[config.mk]
export PLATFORM = ihp-sg13g2
export DESIGN_NAME = cascade_rom_arbiter
export DESIGN_NICKNAME = d
export VERILOG_FILES = /design/src/rtl/cascade_rom_arbiter.sv
export SDC_FILE = /design/constraint.sdc
export NUM_CORES = 1
export LEC_CHECK = 0
export BUFFER_PORTS_ARGS = -buffer_cell sg13g2_buf_2
export CORE_UTILIZATION = 49
export CTS_CLUSTER_DIAMETER = 40
export CTS_CLUSTER_SIZE = 5
export DETAILED_ROUTE_END_ITERATION = 6
export PLACE_DENSITY = 0.81
export SLEW_MARGIN = 20
export SYNTH_ARGS = -nofsm -noshare
export SYNTH_HDL_FRONTEND = slang
export SYNTH_SLANG_ARGS = --single-unit
[constraint.sdc]
create_clock -name clk -period 2.55 [get_ports clk]
set_input_delay 0.1275 -clock clk [delete_from_list [all_inputs] [get_ports clk]]
set_output_delay 0.1275 -clock clk [all_outputs]
set_load 0.005 [all_outputs]
[src/rtl/cascade_rom_arbiter.sv]
// Round-robin arbiter sharing one synchronous cascade ROM between two read ports.
// In-flight reads are tracked by a tag pipeline; data returns in issue order to the issuing port.
module cascade_rom_arbiter #(
  parameter int ROM_LATENCY = 1,
  parameter int ADDR_W      = 17,
  parameter int DATA_W      = 32
) (
  input  logic              clk,
  input  logic              rst,
  input  logic              a_req,
  input  logic [ADDR_W-1:0] a_addr,
  output logic              a_ack,
  output logic [DATA_W-1:0] a_rdata,
  output logic              a_rvalid,
  input  logic              b_req,
  input  logic [ADDR_W-1:0] b_addr,
  output logic              b_ack,
  output logic [DATA_W-1:0] b_rdata,
  output logic              b_rvalid,
  output logic              rom_en,
  output logic [ADDR_W-1:0] rom_addr,
  input  logic [DATA_W-1:0] rom_data,
  output logic              busy
);

  localparam int TAGS = ROM_LATENCY + 1;

  typedef enum logic {PORT_A = 1'b0, PORT_B = 1'b1} port_e;

  typedef struct packed {
    logic  valid;
    port_e port;
  } tag_t;

  port_e               last_grant;
  logic                grant_a;
  logic                grant_b;
  tag_t [TAGS-1:0]     tag_q;

  // NOTE: every signal written in always_comb gets a default first, so no path can infer a latch.
  always_comb begin
    grant_a = 1'b0;
    grant_b = 1'b0;
    if (a_req && b_req) begin
      if (last_grant == PORT_B) grant_a = 1'b1;
      else                      grant_b = 1'b1;
    end else if (a_req) begin
      grant_a = 1'b1;
    end else if (b_req) begin
      grant_b = 1'b1;
    end
  end

  assign a_ack = grant_a;
  assign b_ack = grant_b;

  // NOTE: sequential state uses non-blocking assignments so every flop samples pre-edge values.
  always_ff @(posedge clk or posedge rst) begin
    if (rst) begin
      rom_en     <= 1'b0;
      rom_addr   <= '0;
      last_grant <= PORT_B;
    end else begin
      rom_en <= grant_a | grant_b;
      if (grant_a) begin
        rom_addr   <= a_addr;
        last_grant <= PORT_A;
      end else if (grant_b) begin
        rom_addr   <= b_addr;
        last_grant <= PORT_B;
      end
    end
  end

  always_ff @(posedge clk or posedge rst) begin
    if (rst) begin
      tag_q <= '0;
    end else begin
      tag_q[0] <= '{valid: grant_a | grant_b, port: (grant_b ? PORT_B : PORT_A)};
      for (int i = 1; i < TAGS; i++) begin
        tag_q[i] <= tag_q[i-1];
      end
    end
  end

  // rom_data for a read is valid while its tag sits one stage before the end,
  // so it is registered there and appears together with the final tag.
  always_ff @(posedge clk or posedge rst) begin
    if (rst) begin
      a_rdata <= '0;
      b_rdata <= '0;
    end else if (tag_q[TAGS-2].valid) begin
      if (tag_q[TAGS-2].port == PORT_A) a_rdata <= rom_data;
      else                              b_rdata <= rom_data;
    end
  end

  assign a_rvalid = tag_q[TAGS-1].valid && (tag_q[TAGS-1].port == PORT_A);
  assign b_rvalid = tag_q[TAGS-1].valid && (tag_q[TAGS-1].port == PORT_B);

  always_comb begin
    busy = 1'b0;
    for (int i = 0; i < TAGS; i++) begin
      busy = busy | tag_q[i].valid;
    end
  end

endmodule

# Yosys cells after proc, flatten, opt, wreduce, memory -nomap -nowiden
# Cells that the tools add are included.
# totals
out_inout_bits	87
regBits	86
# op_classes
reduce_logical	6
bitwise	4
muxes	12
# ops
operator	n
$mux 17	2
$mux 1	10
$reduce_and 2->1	2
$logic_and 1x1->1	3
$not 1->1	2
$or 1x1->1	2
$reduce_bool 2->1	1

# Longest topological paths before layout
# logic_depth
ltp_word	5
mapped_depth	6
mapped_depth_nobuf	3

# Worst setup path after synthesis
# No wires, ideal clock.
# synth_timing
path_type	register -> register
start	register tag_q[1] (netlist bit)
end	register a_rdata[0]
stages_incl_launch_ff	5
required_time_ps	2428
slack_ps	1748
n_path_buf	2
setup_time_ps	122
arrival_ps	681
cell_sequence	dfrbpq_1 nor2b_1 buf_2 buf_8 mux2_1
# synth_between
elab_chain_len	1
# synth_lines
element	line	text
from (decl)	38	tag_t [TAGS-1:0] tag_q;
from (signal, indexed assignment)	81	tag_q[i] <= tag_q[i-1];
$reduce_and 2->1 (no source line)	-	
to (signal assigned)	93	if (tag_q[TAGS-2].port == PORT_A) a_rdata <= rom_data;
to (decl)	13	output logic [DATA_W-1:0] a_rdata,
# No other way between the ends.
# A chain may end at the register's enable or synchronous reset.

# Final worst setup path
# layout_timing
start	register tag_q[1] (netlist bit)
end	register a_rdata[15]
# The elaborated chain is that of the path after synthesis.

==> impl_metrics.toml <==
[outcome]
run_status = "complete, but fails checks"
violations = "max-fanout violations"

[power_and_ir_drop]
seq_power_share_pct = 60.6
p_int_mw = 2.89
netSwitchingPower_mw = 0.623
ir_drop_mv = 6.43
powerDensity_nw_per_um2 = 368
p_sw_share_pct = 17.8
p_comb_share_pct = 15.7
p_leak_nw = 317
clockPowerShare_pct = 23.7

[floorplan]
nWellTaps = 0
core_um2 = 13100
ios = 157
start_util_pct = 50.5
rows = 30
die_w_um = 151
die-area_um2 = 22900
die_h_um = 151

[cts]
cts_sinks = 86
cts_buffer_depth = 2
clk_latency_ps = 340
htree_levels = 4
post_cts.repair.setup_buffers = 0
path_clk_slew_ps = 30
cts_tree = "done"
cts-root-buf = "buf_4"
cts_buffers = 17

[synthesis]
syn_area_per_cell_um2 = 25.2
synth_area_leaders = "dfrbpq_1 64%, mux2_1 22%, a221oi_1 3.7%"
ys_seq_area_share_pct = 63.6
synth.distinct_cells = 16
synth_top_area_share_pct = 63.6
yosys.area.top_type = "dfrbpq_1"
netlist_instances = 263
synth-seq-cells = 86
ys_warn_count = 1
syn_area_um2 = 6620
syn_nets = 333

[placed_design]
place_congestion = 0.572
port_buffers = 156
hpwl_um = 11100
dp_cells = 436
place_ws_ps = 1100

[sta]
setup-violations-final = 0
final.period_utilization_pct = 55.9
finalHoldViolCount = 0
finClkSkew_ps = 3.56
maxSlewHeadroom_pct = 83.3
drv_fanout = 1
drv_slew = 0
worst_slack_ps = 1130
fmax_mhz = 702
tightestPinTransition_ps = 420
fin_setup_tns_ps = 0
rsz0062_at_grt = "no"
hold_ws_ps = 94.1
fin_crit_ps = 1420

[global_routing]
overflow = 0
grt_max_degree = 17
grt_pass1_vias = 3257
grt_use_total_pct = 9.45
antenna_found_initial = 0
grt_pass1_wl_um = 24000

[detailed_routing]
via_count = 2905
drt-metal2-wl_um = 8900
drc = 0
dr.pass1.iters = 4
drtIter0Drc = 162
via_per_inst = 5.49
wl_metal4_um = 333
postRouteAntennaNets = 0
metal3WireLength_um = 6500
wirelength_um = 15700
post_drt_wl_per_cell_um = 29.7

[setup_path]
start_kind = "flop"
cp-end-kind = "flop"
crit_type = "flop to flop"
path_max_fanout = 7
cp.required_ps = 2770
cp_data_arrival_time_ps = 1650

[finish]
multi_input_area_um2 = 1950
fin_nets = 591
num_antenna_cells = 0
stdcell_count = 529
num-fill-cells = 522
drive_gt1_share_pct = 33.5
syn2layout_area_growth_pct = 43.9
register_area_um2 = 4210

[job]
drv_cap = 0

[worst_hold_path]
min_path_type = "primary input to asynchronous set/reset pin"
## critical path, stage by stage, from the launching register on
cell,delay (ps)
dfrbpq_1,220
nor2b_1,390
buf_1,260
buf_1,240
mux2_1,200
## cell usage after synthesis
master / n
inv_1: 35
nor2b_2: 1
buf_16: 1
a221oi_1: 17
and2_2: 1
mux2_1: 81
dfrbpq_1: 86
and2_1: 2
nand2b_1: 1
buf_1: 3
nor2b_1: 2
nor2_1: 19
nand2_2: 1
or2_1: 2
buf_2: 4
buf_8: 7
## registers in the layout, summed over array words and instances, names as in the netlist
signal,flops
a_rdata,32
b_rdata,32
last_grant,1
rom_addr,17
tag_q,4
## cell type report
class	count	share of cell area, %
clock buffers	17	4.11
clock inverters	10	0.571
inverters	35	2.00
multi-input cells	127	20.5
flip-flops and latches	86	44.2
repair buffers	254	28.6
## layout by cell type, fill, tap and decap left out
cell type,count
inv_1,45
nand2b_1,1
buf_8,16
mux2_1,81
buf_4,1
and2_1,2
or2_1,2
nor2b_2,1
and2_2,1
buf_2,157
nor2b_1,2
dlygate4sd3_1,66
nor2_1,19
a221oi_1,17
nand2_2,1
dfrbpq_1,86
buf_1,31
## stage by stage
| step | total power, mW | instance area, um2 | utilization (%) |
|---|---|---|---|
| after global placement | 2.58 | 8010 | 61.0 |
| after detailed placement | 2.60 | 8010 | 61.0 |
| after global routing | 3.64 | 9530 | 72.6 |
| after CTS | 3.52 | 9530 | 72.6 |
| after floorplan | 2.36 | 6620 | - |
| final | 3.51 | 9530 | 72.6 |
## worst paths after layout
check	cells after the start	end	slack [ps]	from
worst max-delay path	4	a_rdata[15]	1130	tag_q[1]
max in group asynchronous	5	b_rdata[15]	1720	rst
worst min register to register	0	tag_q[2]	240	tag_q[0]
worst min-delay path	2	b_rdata[26]	90	rst
worst max register to register	4	a_rdata[15]	1130	tag_q[1]
min in group clk	3	last_grant	130	b_req
## power groups by stage
stage	Combinational, mW	Sequential [mW]	Clock, mW
global route	0.598	2.14	0.897
CTS	0.549	2.13	0.845
finish	0.552	2.13	0.832
global placement	0.447	2.14	0
floorplan	0.225	2.13	0
detailed placement	0.461	2.14	0
## cell families (layout without fill, tap and decap cells)
family	count (synthesis)	count (layout)	share of synthesized area, %
flip-flops	86	86	63.6
multiplexers	81	81	22.2
buffers and inverters	50	316	6.93
AND/OR/NAND/NOR	29	29	3.56
AO/OA/AOI/OAI	17	17	3.73
## metal layers
layer	vias to the layer above	track usage [%]	part of all wire, %
Metal5	-	0	0
Metal4	0	0.139	2.1
Metal3	55	13.9	41
Metal2	1355	25.2	57
Metal1	1495	-	-
## timing repair
item	CTS	global route
hold buffers	66	0
setup endpoints to repair	0	0
endpoints found under the hold margin	77	0
resized for setup	0	0
Note: power is estimated with default switching activity, not from simulation.
